The PDK used here is ASAP7 with modified .lib files: the timing, capacitance and power values were changed, while the .lef, .gds and wire RC files are unchanged. All results below are for the modified .lib, and differ from what the original PDK gives.

$ cat config.mk
export PLATFORM = asap7
export DESIGN_NAME = disp_scan_ctrl
export DESIGN_NICKNAME = d
export VERILOG_FILES = /design/src/rtl/disp_scan_ctrl.sv
export SDC_FILE = /design/constraint.sdc
export NUM_CORES = 1
export LEC_CHECK = 0
export BUFFER_PORTS_ARGS = -buffer_cell BUFx2_ASAP7_75t_R
export CAP_MARGIN = 20
export CELL_PAD_IN_SITES_DETAIL_PLACEMENT = 0
export CELL_PAD_IN_SITES_GLOBAL_PLACEMENT = 1
export CORE_MARGIN = 1.2
export CORE_UTILIZATION = 43
export CORNER = TC
export CTS_CLUSTER_SIZE = 30
export DETAILED_ROUTE_END_ITERATION = 10
export PLACE_DENSITY_LB_ADDON = 0.1
export SYNTH_ARGS = -nofsm -noshare
export SYNTH_HDL_FRONTEND = slang
export SYNTH_SLANG_ARGS = --single-unit
export TC_NLDM_LIB_FILES = /design/modified/asap7sc7p5t_AO_RVT_TT_nldm_211120.lib /design/modified/asap7sc7p5t_INVBUF_RVT_TT_nldm_220122.lib /design/modified/asap7sc7p5t_OA_RVT_TT_nldm_211120.lib /design/modified/asap7sc7p5t_SIMPLE_RVT_TT_nldm_211120.lib /design/modified/asap7sc7p5t_SEQ_RVT_TT_nldm_220123.lib
$ cat constraint.sdc
# times in ps, capacitances in fF
create_clock -name ckht -period 660 [get_ports ckht]
set_input_delay 99 -clock ckht [delete_from_list [all_inputs] [get_ports ckht]]
set_output_delay 99 -clock ckht [all_outputs]
set_load 10 [all_outputs]
$ cat src/rtl/disp_scan_ctrl.sv
`default_nettype none
// ============================================================================
// Module   : disp_scan_ctrl
// Brief    : Digit-scan counter, active-low anode decode, frame-synchronous
//            display-source arbiter and edit-field blink generator for a
//            multiplexed 7-segment display.
// Options  : DISP_ALARM_PRIORITY_EN - when defined, alarm_ring forces the
//            RING source at frame boundaries and the previous source is
//            restored once the alarm stops.
// Revision : 1.0 - initial release
// ============================================================================
module disp_scan_ctrl #(
    parameter int NDIG         = 12,
    parameter int BLINK_FRAMES = 42
) (
    input  logic            ckht,
    input  logic            rst,
    input  logic            ena1khz,
    input  logic            btn_mode,
    input  logic            alarm_ring,
    input  logic            edit_en,
    input  logic [3:0]      edit_pos,
    output logic [3:0]      scan_idx,
    output logic [NDIG-1:0] an,
    output logic [1:0]      src_sel,
    output logic            blank,
    output logic            frame_start
);

    // Frame counter width; at least one bit even for a single-frame period.
    localparam int              FW         = (BLINK_FRAMES > 1) ? $clog2(BLINK_FRAMES) : 1;
    localparam logic [3:0]      C_LAST_IDX = 4'(NDIG - 1);
    localparam logic [4:0]      C_NDIG     = 5'(NDIG);
    localparam logic [FW-1:0]   C_FC_MAX   = FW'(BLINK_FRAMES - 1);

    typedef enum logic [1:0] {
        ST_WATCH = 2'd0,
        ST_STOPW = 2'd1,
        ST_ALSET = 2'd2,
        ST_RING  = 2'd3
    } src_e;

    logic [3:0]    scan_q,      scan_d;
    src_e          state_q,     state_d;
    logic          pend_q,      pend_d;
    logic [FW-1:0] frame_cnt_q, frame_cnt_d;
    logic          phase_q,     phase_d;
    logic          fs_q,        fs_d;
`ifdef DISP_ALARM_PRIORITY_EN
    src_e          ret_q,       ret_d;
`else
    // alarm_ring has no function in this build.
    logic          w_unused_alarm;
    assign w_unused_alarm = alarm_ring;
`endif

    logic w_boundary;
    logic w_pos_valid;

    // A frame boundary is the scan tick that takes the last digit back to 0.
    assign w_boundary  = ena1khz && (scan_q == C_LAST_IDX);
    // Out-of-range edit positions never select a digit.
    assign w_pos_valid = ({1'b0, edit_pos} < C_NDIG);

    // State register: scan counter, source FSM, blink timing, frame pulse.
    always_ff @(posedge ckht) begin
        if (rst) begin
            scan_q      <= 4'd0;
            state_q     <= ST_WATCH;
            pend_q      <= 1'b0;
            frame_cnt_q <= '0;
            phase_q     <= 1'b0;
            fs_q        <= 1'b0;
`ifdef DISP_ALARM_PRIORITY_EN
            ret_q       <= ST_WATCH;
`endif
        end else begin
            scan_q      <= scan_d;
            state_q     <= state_d;
            pend_q      <= pend_d;
            frame_cnt_q <= frame_cnt_d;
            phase_q     <= phase_d;
            fs_q        <= fs_d;
`ifdef DISP_ALARM_PRIORITY_EN
            ret_q       <= ret_d;
`endif
        end
    end

    // Scan advance, frame-start pulse and blink-phase timing.
    always_comb begin
        scan_d      = scan_q;
        frame_cnt_d = frame_cnt_q;
        phase_d     = phase_q;
        fs_d        = w_boundary;
        if (ena1khz) begin
            scan_d = w_boundary ? 4'd0 : scan_q + 4'd1;
        end
        if (w_boundary) begin
            if (frame_cnt_q == C_FC_MAX) begin
                frame_cnt_d = '0;
                phase_d     = ~phase_q;
            end else begin
                frame_cnt_d = frame_cnt_q + 1'b1;
            end
        end
    end

    // Source FSM: requests latch in pend, and are acted on only at boundaries.
    always_comb begin
        state_d = state_q;
        pend_d  = pend_q;
`ifdef DISP_ALARM_PRIORITY_EN
        ret_d   = ret_q;
`endif
        // A press in the boundary cycle itself is folded in before the
        // boundary decision so it is consumed on that same edge.
        if (btn_mode && (state_q != ST_RING)) begin
            pend_d = 1'b1;
        end
        if (w_boundary) begin
`ifdef DISP_ALARM_PRIORITY_EN
            if (alarm_ring && (state_q != ST_RING)) begin
                ret_d   = state_q;
                state_d = ST_RING;
                pend_d  = 1'b0;
            end else if (state_q == ST_RING) begin
                if (!alarm_ring) begin
                    state_d = ret_q;
                end
            end else
`endif
            if (pend_d) begin
                pend_d = 1'b0;
                case (state_q)
                    ST_WATCH: state_d = ST_STOPW;
                    ST_STOPW: state_d = ST_ALSET;
                    default:  state_d = ST_WATCH;
                endcase
            end
        end
    end

    // Active-low one-hot anode decode from the registered scan index.
    always_comb begin
        an = '1;
        for (int i = 0; i < NDIG; i++) begin
            an[i] = (scan_q != 4'(i));
        end
    end

    // Blank the edited digit during the off half of the blink period.
    always_comb begin
        blank = edit_en && phase_q && w_pos_valid && (scan_q == edit_pos);
`ifdef DISP_ALARM_PRIORITY_EN
        if (state_q == ST_RING) begin
            blank = 1'b0;
        end
`endif
    end

    assign scan_idx    = scan_q;
    assign src_sel     = state_q;
    assign frame_start = fs_q;

endmodule
`default_nettype wire
$ cat asap7_excerpts/config.mk
# From asap7/config.mk (excerpt)
# A value set with ?= is a default, which the design's own settings replace.
export DONT_USE_CELLS          = *x1p*_ASAP7* *xp*_ASAP7*
export DONT_USE_CELLS          += SDF* ICG*
export IO_PLACER_H             ?= M4
export IO_PLACER_V             ?= M5
export MIN_ROUTING_LAYER       ?= M2
export MIN_CLK_ROUTING_LAYER   ?= M4
export MAX_ROUTING_LAYER       ?= M7
$ cat asap7_excerpts/tech.lef
# From asap7/lef/asap7_tech_1x_201209.lef (excerpt)
LAYER M1
  TYPE ROUTING ;
  DIRECTION VERTICAL ;
  PITCH 0.036 ;
  WIDTH 0.018 ;
END M1
LAYER M2
  TYPE ROUTING ;
  DIRECTION HORIZONTAL ;
  WIDTH 0.018 ;
  PITCH 0.045 0.036 ;
END M2
LAYER M3
  TYPE ROUTING ;
  DIRECTION VERTICAL ;
  PITCH 0.036 ;
  WIDTH 0.018 ;
END M3
LAYER M4
  TYPE ROUTING ;
  DIRECTION HORIZONTAL ;
  PITCH 0.048 ;
  WIDTH 0.024 ;
END M4
LAYER M5
  TYPE ROUTING ;
  DIRECTION VERTICAL ;
  PITCH 0.048 ;
  WIDTH 0.024 ;
END M5
LAYER M6
  TYPE ROUTING ;
  DIRECTION HORIZONTAL ;
  PITCH 0.064 ;
  WIDTH 0.032 ;
END M6
LAYER M7
  TYPE ROUTING ;
  DIRECTION VERTICAL ;
  PITCH 0.064 ;
  WIDTH 0.032 ;
  TYPE ROUTING ;
  DIRECTION VERTICAL ;
END M7
# From asap7/lef/asap7sc7p5t_28_R_1x_220121a.lef (excerpt)
SITE asap7sc7p5t
  CLASS CORE ;
  SIZE 0.054 BY 0.270 ;
END asap7sc7p5t
$ cat asap7_excerpts/setRC.tcl
# From asap7/setRC.tcl (excerpt)
# kohm/um and fF/um, for estimates until the routed wires are extracted.
set_layer_rc -layer M2 -resistance 4.62311E-02 -capacitance 1.84542E-01
set_layer_rc -layer M3 -resistance 3.63251E-02 -capacitance 1.53955E-01
set_layer_rc -layer M4 -resistance 2.03083E-02 -capacitance 1.89434E-01
set_layer_rc -layer M5 -resistance 1.93005E-02 -capacitance 1.71593E-01
set_layer_rc -layer M6 -resistance 1.18619E-02 -capacitance 1.76146E-01
set_layer_rc -layer M7 -resistance 1.25311E-02 -capacitance 1.47030E-01
set_wire_rc -signal -resistance 3.23151E-02 -capacitance 1.73323E-01
set_wire_rc -clock -resistance 5.13971E-02 -capacitance 1.44549E-01
$ cat asap7_excerpts/modified/cells.lib
/* modified .lib: these are not the original PDK's values */
/* An excerpt, not the whole library; the values are the modified ones that the flow read. Cells:
   for some kinds of gate, the type with the most instances after synthesis. It also covers part of
   the worst setup path after layout. Delay tables are given for some arcs of that path, cut to the
   rows and columns near its slews and loads. Of an arc's conditions, only those that set its delay
   on the path are kept. The other tables are samples, cut to their first index points. All files
   have the units and conditions of the first. Everything else is left out. */
/* /design/modified/asap7sc7p5t_AO_RVT_TT_nldm_211120.lib (modified) */
library (asap7sc7p5t_AO_RVT_TT_nldm_211120) {
  delay_model : table_lookup;
  capacitive_load_unit (1,ff);
  leakage_power_unit : "1pW";
  time_unit : "1ps";
  voltage_unit : "1V";
  nom_voltage : 0.7;
  lu_table_template (delay_template_7x7_x1) {
    variable_1 : input_net_transition;
    variable_2 : total_output_net_capacitance;
  }
  cell (AO21x1_ASAP7_75t_R) {
    area : 0.08748;
    leakage_power () {
      value : 178.36;
    }
    pin (Y) {
      direction : output;
      function : "(A1 * A2) + (B)";
      timing () {
        related_pin : "A1";
        timing_sense : positive_unate;
        timing_type : combinational;
        cell_rise (delay_template_7x7_x1) {
          index_1 ("5, 10");
          index_2 ("0.72, 1.44, 2.88");
          values ( \
            "14.4725, 17.3131, 22.4747", \
            "15.4342, 18.2734, 23.4303" \
          );
        }
      }
    }
    pin (A1) {
      direction : input;
      capacitance : 0.544905;
    }
    pin (A2) {
      direction : input;
      capacitance : 0.55862;
    }
    pin (B) {
      direction : input;
      capacitance : 0.559322;
    }
  }
}
/* /design/modified/asap7sc7p5t_INVBUF_RVT_TT_nldm_220122.lib (modified) */
library (asap7sc7p5t_INVBUF_RVT_TT_nldm_211120) {
  lu_table_template (delay_template_7x7_x1) {
    variable_1 : input_net_transition;
    variable_2 : total_output_net_capacitance;
  }
  cell (BUFx2_ASAP7_75t_R) {
    area : 0.0729;
    leakage_power () {
      value : 251.024;
    }
    pin (Y) {
      direction : output;
      function : "A";
      timing () {
        related_pin : "A";
        timing_sense : positive_unate;
        timing_type : combinational;
        cell_rise (delay_template_7x7_x1) {
          index_1 ("5, 10, 20");
          index_2 ("5.76, 11.52");
          values ( \
            "22.8257, 32.7814", \
            "24.4076, 34.304", \
            "27.1202, 37.0143" \
          );
        }
      }
    }
    pin (A) {
      direction : input;
      capacitance : 0.45948;
    }
  }
  cell (INVx1_ASAP7_75t_R) {
    area : 0.04374;
    leakage_power () {
      value : 42.4618;
    }
    pin (Y) {
      direction : output;
      function : "!A";
      timing () {
        related_pin : "A";
        timing_sense : negative_unate;
        timing_type : combinational;
        cell_rise (delay_template_7x7_x1) {
          index_1 ("5, 10, 20");
          index_2 ("0.72, 1.44, 2.88");
          values ( \
            "5.31851, 7.57776, 11.9931", \
            "6.69851, 8.94424, 13.3309", \
            "8.92676, 11.7568, 16.2967" \
          );
        }
      }
    }
    pin (A) {
      direction : input;
      capacitance : 0.663323;
    }
  }
}
/* /design/modified/asap7sc7p5t_OA_RVT_TT_nldm_211120.lib (modified) */
library (asap7sc7p5t_OA_RVT_TT_nldm_211120) {
  lu_table_template (delay_template_7x7_x1) {
    variable_1 : input_net_transition;
    variable_2 : total_output_net_capacitance;
  }
  cell (OA21x2_ASAP7_75t_R) {
    area : 0.10206;
    leakage_power () {
      value : 213.386;
    }
    pin (Y) {
      direction : output;
      function : "(A1 * B) + (A2 * B)";
      timing () {
        related_pin : "A1";
        timing_sense : positive_unate;
        timing_type : combinational;
        cell_rise (delay_template_7x7_x1) {
          index_1 ("5, 10");
          index_2 ("1.44, 2.88");
          values ( \
            "16.1969, 19.0288", \
            "17.3647, 20.1947" \
          );
        }
      }
    }
    pin (A1) {
      direction : input;
      capacitance : 0.582418;
    }
    pin (A2) {
      direction : input;
      capacitance : 0.614136;
    }
    pin (B) {
      direction : input;
      capacitance : 0.601287;
    }
  }
}
/* /design/modified/asap7sc7p5t_SIMPLE_RVT_TT_nldm_211120.lib (modified) */
library (asap7sc7p5t_SIMPLE_RVT_TT_nldm_211120) {
  lu_table_template (delay_template_7x7_x1) {
    variable_1 : input_net_transition;
    variable_2 : total_output_net_capacitance;
  }
  power_lut_template (power_template_7x7_x1) {
    variable_1 : input_transition_time;
    variable_2 : total_output_net_capacitance;
  }
  cell (AND4x1_ASAP7_75t_R) {
    area : 0.10206;
    leakage_power () {
      value : 85.6789;
    }
    pin (Y) {
      direction : output;
      function : "(A * B * C * D)";
      timing () {
        related_pin : "A";
        timing_sense : positive_unate;
        timing_type : combinational;
        cell_rise (delay_template_7x7_x1) {
          index_1 ("10, 20, 40");
          index_2 ("0.72, 1.44, 2.88");
          values ( \
            "33.609, 38.7001, 47.1792", \
            "36.8068, 41.8493, 50.3623", \
            "43.1215, 48.2406, 56.7601" \
          );
        }
      }
      internal_power () {
        related_pin : "D";
        rise_power (power_template_7x7_x1) {
          index_1 ("5, 10, 20");
          index_2 ("0.72, 1.44, 2.88");
          values ( \
            "0.105199, 0.108924, 0.113791", \
            "0.101876, 0.105496, 0.110282", \
            "0.0974354, 0.100894, 0.105531" \
          );
        }
      }
    }
    pin (A) {
      direction : input;
      capacitance : 0.600566;
    }
    pin (B) {
      direction : input;
      capacitance : 0.558046;
    }
    pin (C) {
      direction : input;
      capacitance : 0.554797;
    }
    pin (D) {
      direction : input;
      capacitance : 0.573457;
    }
  }
  cell (NAND2x1_ASAP7_75t_R) {
    area : 0.08748;
    leakage_power () {
      value : 124.993;
    }
    pin (Y) {
      direction : output;
      function : "(!A) + (!B)";
      timing () {
        related_pin : "A";
        timing_sense : negative_unate;
        timing_type : combinational;
        cell_rise (delay_template_7x7_x1) {
          index_1 ("5, 10, 20");
          index_2 ("0.72, 1.44");
          values ( \
            "10.896, 14.0084", \
            "12.6971, 15.9117", \
            "16.5382, 19.6922" \
          );
        }
      }
    }
    pin (A) {
      direction : input;
      capacitance : 0.831754;
    }
    pin (B) {
      direction : input;
      capacitance : 0.831878;
    }
  }
  cell (NOR2x1_ASAP7_75t_R) {
    area : 0.08748;
    leakage_power () {
      value : 147.713;
    }
    pin (Y) {
      direction : output;
      function : "(!A * !B)";
      timing () {
        related_pin : "A";
        timing_sense : negative_unate;
        timing_type : combinational;
        cell_rise (delay_template_7x7_x1) {
          index_1 ("5, 10");
          index_2 ("0.72, 1.44, 2.88");
          values ( \
            "11.3953, 14.84, 21.6263", \
            "13.2414, 16.7134, 23.5349" \
          );
        }
      }
    }
    pin (A) {
      direction : input;
      capacitance : 0.811102;
    }
    pin (B) {
      direction : input;
      capacitance : 0.823916;
    }
  }
  cell (OR3x1_ASAP7_75t_R) {
    area : 0.08748;
    leakage_power () {
      value : 154.107;
    }
    pin (Y) {
      direction : output;
      function : "(A) + (B) + (C)";
      timing () {
        related_pin : "A";
        timing_sense : positive_unate;
        timing_type : combinational;
        cell_rise (delay_template_7x7_x1) {
          index_1 ("5, 10");
          index_2 ("0.72, 1.44");
          values ( \
            "18.4935, 22.7473", \
            "20.8228, 25.0685" \
          );
        }
      }
      internal_power () {
        related_pin : "C";
        rise_power (power_template_7x7_x1) {
          index_1 ("5, 10, 20");
          index_2 ("0.72, 1.44, 2.88");
          values ( \
            "0.166149, 0.173101, 0.179098", \
            "0.160023, 0.166846, 0.173932", \
            "0.153647, 0.158982, 0.164812" \
          );
        }
      }
    }
    pin (A) {
      direction : input;
      capacitance : 0.550103;
    }
    pin (B) {
      direction : input;
      capacitance : 0.514348;
    }
    pin (C) {
      direction : input;
      capacitance : 0.514614;
    }
  }
  cell (XNOR2x2_ASAP7_75t_R) {
    area : 0.16038;
    leakage_power () {
      value : 350.075;
    }
    pin (Y) {
      direction : output;
      function : "(A * B) + (!A * !B)";
    }
    pin (A) {
      direction : input;
      capacitance : 1.0991;
    }
    pin (B) {
      direction : input;
      capacitance : 1.06259;
    }
  }
  cell (XOR2x2_ASAP7_75t_R) {
    area : 0.16038;
    pin (Y) {
      direction : output;
      function : "(A * !B) + (!A * B)";
      timing () {
        related_pin : "A";
        timing_sense : negative_unate;
        timing_type : combinational;
        when : "B";
        cell_rise (delay_template_7x7_x1) {
          index_1 ("20, 40, 80");
          index_2 ("1.44, 2.88");
          values ( \
            "46.3176, 51.023", \
            "52.7944, 57.5467", \
            "62.146, 66.8735" \
          );
        }
      }
    }
    pin (A) {
      direction : input;
      capacitance : 1.04055;
    }
    pin (B) {
      direction : input;
      capacitance : 1.0984;
    }
  }
}
/* /design/modified/asap7sc7p5t_SEQ_RVT_TT_nldm_220123.lib (modified) */
library (asap7sc7p5t_SEQ_RVT_TT_nldm_220123) {
  lu_table_template (delay_template_7x7) {
    variable_1 : input_net_transition;
    variable_2 : total_output_net_capacitance;
  }
  power_lut_template (passive_power_template_7x1) {
    variable_1 : input_transition_time;
  }
  cell (DFFHQNx1_ASAP7_75t_R) {
    area : 0.2916;
    leakage_power () {
      value : 220.548;
    }
    pin (QN) {
      direction : output;
      function : "IQN";
      timing () {
        related_pin : "CLK";
        timing_sense : non_unate;
        timing_type : rising_edge;
        cell_fall (delay_template_7x7) {
          index_1 ("20, 40, 80");
          index_2 ("5.76, 11.52");
          values ( \
            "65.6903, 83.4353", \
            "70.532, 88.2902", \
            "77.1959, 94.9466" \
          );
        }
      }
    }
    pin (CLK) {
      direction : input;
      capacitance : 0.50322;
      internal_power () {
        when : "(!D * !QN)";
        fall_power (passive_power_template_7x1) {
          index_1 ("5, 10");
          values ( \
            "0.832064, 0.827087" \
          );
        }
      }
    }
    pin (D) {
      direction : input;
      capacitance : 0.592351;
    }
    ff (IQN,IQNN) {
      clocked_on : "CLK";
      next_state : "!D";
    }
  }
}
Results with the modified .lib:
After elaboration in Yosys (flattened, before gate mapping)
Index checks and enable logic that the tools add are counted.
{"block": "op_classes", "eq_ne": 16, "add_sub_neg": 2, "mul": 0, "order_cmp": 1, "shift": 0, "reduce_logical": 10, "bitwise": 1, "mux": 4, "div_mod_pow": 0}
{"operator": "4-bit by 3-bit != test with 1-bit output, second input constant", "count": 4}
{"operator": "4-bit != test, second input constant", "count": 4}
{"operator": "4-bit by 2-bit != test with 1-bit output, second input constant", "count": 2}
{"operator": "6-bit by 1-bit adder with 6-bit output, second input constant", "count": 1}
{"operator": "6-bit equality test, second input constant", "count": 1}
{"operator": "6-bit 2-to-1 mux", "count": 1}
{"operator": "1-bit logical AND", "count": 5}
{"operator": "4-bit by 1-bit adder with 4-bit output, second input constant", "count": 1}
{"operator": "4-bit equality test", "count": 1}
{"operator": "4-bit equality test, second input constant", "count": 1}
{"operator": "4-bit < comparator, second input constant", "count": 1}
{"operator": "4-bit 2-to-1 mux", "count": 1}
{"operator": "4-bit by 1-bit != test with 1-bit output, second input constant", "count": 1}
{"operator": "2-bit one-hot mux with 2 select lines", "count": 1}
{"operator": "2-bit AND reduction", "count": 2}
{"operator": "4-bit nonzero test", "count": 1}
{"operator": "2-bit by 1-bit equality test with 1-bit output, second input constant", "count": 1}
{"operator": "2-bit zero test", "count": 1}
{"operator": "2-bit != test, second input constant", "count": 1}
{"operator": "2-bit OR reduction", "count": 1}
{"operator": "1-bit 2-to-1 mux", "count": 1}
{"operator": "1-bit NOT", "count": 1}
{"block": "totals", "romBits": 0, "output_inout_bits": 20, "ff_bits": 15, "wordCells": 40, "latchBits": 0, "mem_count": 0, "ramBits": 0, "inputBits": 10}

Longest topological paths before layout
{"block": "logic_depth", "word_depth": 4, "depth_mapped": 6, "depth_no_buf": 4}

Least setup slack after synthesis
No wires, ideal clock.
{"block": "synth_timing", "kind": "input port to output port", "from": "input edit_pos[1]", "to": "output blank", "setup_slack_ps": 340.0, "stages": 2, "path_buffers": 0, "required_ps": 561.0, "arrival_time_ps": 221.0, "path_cell_list": "XOR2x2 -> AND4x1"}
{"block": "synth_via", "elab_chain_cells": 3, "elab_cells_between_ends": 4, "classes_between": "order compare: 1; eq/ne: 1; reduce/logical: 2"}
{"element": "start, declared", "line_no": "22", "text": "input logic [3:0] edit_pos,"}
{"element": "4-bit < comparator", "line_no": "63", "text": "assign w_pos_valid = ({1'b0, edit_pos} < C_NDIG);"}
{"element": "1-bit logical AND", "line_no": "154", "text": "blank = edit_en && phase_q && w_pos_valid && (scan_q == edit_pos);"}
{"element": "1-bit logical AND *", "line_no": "154"}
{"element": "end, declared", "line_no": "26", "text": "output logic blank,"}
Every way passes the cells marked *; elsewhere a longest branch is shown, timed or not.

Worst setup path in the final report
{"block": "layout_timing", "from": "register scan_q[0] (netlist: scan_idx[0])", "to": "output blank"}
{"block": "layout_via", "elab_chain_cells": 2}
{"element": "start, declared", "line_no": "43", "text": "logic [3:0] scan_q, scan_d;"}
{"element": "start signal, assigned", "line_no": "78", "text": "scan_q <= scan_d;"}
{"element": "4-bit equality test", "line_no": "154"}
{"element": "1-bit logical AND", "line_no": "154"}
Every way passes these cells.

Cells and area after synthesis, for the excerpt's cell types
{"lib_cell": "INVx1", "count": 18, "total_area_um2": 0.787}
{"lib_cell": "DFFHQNx1", "count": 15, "total_area_um2": 4.374}
{"lib_cell": "OR3x1", "count": 12, "total_area_um2": 1.050}
{"lib_cell": "AND4x1", "count": 10, "total_area_um2": 1.021}
{"lib_cell": "OA21x2", "count": 8, "total_area_um2": 0.816}
{"lib_cell": "NAND2x1", "count": 6, "total_area_um2": 0.525}
{"lib_cell": "BUFx2", "count": 6, "total_area_um2": 0.437}
{"lib_cell": "AO21x1", "count": 4, "total_area_um2": 0.350}
{"lib_cell": "XNOR2x2", "count": 2, "total_area_um2": 0.321}
{"lib_cell": "XOR2x2", "count": 2, "total_area_um2": 0.321}
{"lib_cell": "NOR2x1", "count": 1, "total_area_um2": 0.087}
{"lib_cell": "other types (17)", "count": 30, "total_area_um2": 3.805}
{"lib_cell": "total", "count": 114, "total_area_um2": 13.895}

Slew, load and delay along the final worst setup path
Extracted parasitics: loads include the wires, and delays are computed at the effective capacitance, not at the whole load.
{"block": "layout_launch", "kind": "flip-flop to output port", "launch_clk_at_ps": 37.4}
{"lib_cell": "DFFHQNx1", "arc": "CLK -> QN", "edge_in_out": "rise -> fall", "input_wire_delay_ps": 0.0, "input_slew_ps": 25.9, "load_cap_fF": 10.96, "arc_delay_ps": 82.3, "out_arrival_ps": 119.7}
{"lib_cell": "XOR2x2", "arc": "A -> Y", "edge_in_out": "fall -> rise", "input_wire_delay_ps": 1.8, "input_slew_ps": 78.6, "load_cap_fF": 0.65, "arc_delay_ps": 59.2, "out_arrival_ps": 180.8}
{"lib_cell": "AND4x1", "arc": "A -> Y", "edge_in_out": "rise -> rise", "input_wire_delay_ps": 0.0, "input_slew_ps": 13.5, "load_cap_fF": 0.53, "arc_delay_ps": 33.4, "out_arrival_ps": 214.2}
{"lib_cell": "BUFx2", "arc": "A -> Y", "edge_in_out": "rise -> rise", "input_wire_delay_ps": 0.0, "input_slew_ps": 15.5, "load_cap_fF": 10.12, "arc_delay_ps": 32.8, "out_arrival_ps": 247.0}
{"block": "layout_path_end", "arrival_time_ps": 248.1, "required_ps": 561.0, "setup_slack_ps": 312.9}

Results with the modified .lib:
==> qor.yml <==
max_slew_margin: 0.593
core_um2: 30.3
cp-end-kind: "output pin"
post_cts.repair.setup_buffers: 0
whs_path_depth: 2
io-pin-count: 30
worst_slew_pin_slew_ps: 130
via_per_inst: 6.11
drt_iter0_drc: 14
final_nets: 148
vias: 1082
clock-sinks: 15
p_clk_frac: 0.245
grt_max_degree: 15
clockBufferDepth: 2
regToRegStartpoint: "scan_idx[0]"
post-route-min-period_ps: 347
n_antenna_cell: 0
finalSetupViolations: 0
post-route-drc-count: 0
h-tree-depth: 1
hold_slack_ps: 63.2
p_int_uw: 54.8
regToRegEndpoint: "frame_cnt_q[0]"
cp_data_arrival_time_ps: 248
switching_share: 0.250
clk_pin_slew_ps: 26
port_buffers: 28
hold_path_end: "frame_cnt_q[2]"
dpl.cell_count: 173
syn_nets: 124
synth-seq-cells: 15
maxCapViolCount: 0
power_leakage_nw: 19.1
cts-root-buf: "BUFx2"
syn_area_um2: 13.9
synth_fa_ha_area_frac: 0
yosys.area_share.simple: 0.300
start_util: 0.458
drt-pass1-iter-count: 2
grt_overflow: 0
insertion_delay_ps: 38
regArea_um2: 4.37
dp_worst_setup_slack_ps: 329
area_growth_syn_to_layout_pct: 18.8
placedInstanceArea_um2: 16.2
yosysWarnings: 1
startpoint_type: "flip-flop"
power_frac_seq: 0.564
cts_tree: "built"
die_h_um: 8.08
ys_types: 28
cp_max_fo: 14
combPwrFrac: 0.191
grt_pass1_wl_um: 441
grt_pass1_vias: 1029
skew_ps: 3.24
track_usage: 0.0502
hold_buffers: 0
status: "completed"
row_count: 20
fp.dieW_um: 8.08
cp.required_ps: 561
synth_comb_area_leader: "simple AND/OR/NAND/NOR gates"
final_cell_mix: "BUFx2, INVx1, DFFHQNx1"
ys.flop_type: "DFFHQNx1"
ant_nets: 0
multiInputGateArea_um2: 7.65
async_flop_share: 0
drt-total-wl_um: 259
synth-compound-area-share: 0.205
rsz0062_at_grt: "no"
tns_ps: 0
fillerInstances: 170
setup_ws_ps: 313
cts_resized: 0
synth-xor-area-share: 0.0462
power_uw: 73.1
rr_worst_depth: 4
final_util: 0.544
max-vdd-ir-drop_mv: 2.33
fmax_ghz: 2.88
gp_congestion: 0.449
mostFrequentLayoutCell: "BUFx2"
power_density_nw_per_um2: 4430
hold_path_startpoint: "frame_cnt_q[2]"
layout.cells.non_filler: 177
fin_crit_sh: 0.526
avgSynthCellArea_um2: 0.122
p_sw_uw: 18.3
seq_area_frac_synth: 0.315
dp_hpwl_um: 199
hold_violations: 0
slew_viol_final: 0
rrSetupSlack_ps: 341
wire_per_inst_um: 1.46
criticalPathCategory: "reg2out"
final_area_um2: 16.5
hold_path.class: "reg2reg"
syn_inst: 114
drive_gt1_frac: 0.401
dieArea_um2: 65.4
numCtsBuffers: 3
[worst max-delay path, cell delays in order (launching register included)]
cell and delay [ps]:
DFFHQNx1 82, XOR2x2 59, AND4x1 33, BUFx2 33
[kinds of logic after synthesis]
kind of cell           Yosys count
AND/OR/NAND/NOR                 44
AO/OA/AOI/OAI                   22
flip-flops                      15
buffers and inverters           29
XOR/XNOR                         4
[power groups by stage]
stage | logic [mW] | registers (mW) | clock network (mW)
4_1_cts | 0.0141 | 0.0412 | 0.0180
3_3_place_gp | 0.0140 | 0.0429 | 0
5_1_grt | 0.0144 | 0.0413 | 0.0190
2_1_floorplan | 0.0121 | 0.0418 | 0
6_report | 0.0140 | 0.0412 | 0.0179
3_5_place_dp | 0.0140 | 0.0429 | 0
[worst max path at each step]
| stage | from | to | slack (ps) |
|---|---|---|---|
| final | scan_idx[0] | blank | 313 |
| after global routing | scan_idx[0] | blank | 304 |
| after CTS | scan_idx[0] | blank | 314 |
| after detailed placement | ena1khz | frame_cnt_q[5] | 329 |
| after global placement | ena1khz | frame_cnt_q[5] | 329 |
| after floorplan | edit_pos[1] | blank | 340 |
[sequential cells by signal (all words and copies together), names as in the netlist]
register	cells
frame_start	1
frame_cnt_q	6
src_sel	2
scan_idx	4
phase_q	1
pend_q	1
[synthesized netlist by cell type, types with 2 or more instances]
| master | n | area share |
|---|---|---|
| AND2x2 | 3 | 0.019 |
| AND3x1 | 5 | 0.031 |
| AND4x1 | 10 | 0.073 |
| AND5x1 | 2 | 0.017 |
| AO21x1 | 4 | 0.025 |
| AOI21x1 | 2 | 0.017 |
| BUFx2 | 6 | 0.031 |
| BUFx3 | 2 | 0.013 |
| DFFHQNx1 | 15 | 0.31 |
| INVx1 | 18 | 0.057 |
| NAND2x1 | 6 | 0.038 |
| OA21x2 | 8 | 0.059 |
| OA31x2 | 3 | 0.047 |
| OR3x1 | 12 | 0.076 |
| OR5x1 | 3 | 0.025 |
| XNOR2x2 | 2 | 0.023 |
| XOR2x2 | 2 | 0.023 |
[per-layer routing]
layer / global-route usage / vias to the layer above / wire [um]
M6: 0 / 0 / 0
M7: 0 / - / 0
M2: 0.107 / 562 / 104
M5: 0.0171 / 0 / 15
M3: 0.0979 / 56 / 123
M1: - / 442 / -
M4: 0.0217 / 22 / 16
[cell type report]
cell class | instances | share of cell area
Clock inverter | 1 | 0.00353
Tap cell | 40 | 0.0707
Inverter | 20 | 0.0601
Multi-Input combinational cell | 70 | 0.464
Sequential cell | 15 | 0.265
Timing Repair Buffer | 28 | 0.124
Clock buffer | 3 | 0.0133
No activity file was read; power rests on OpenSTA's default activity.
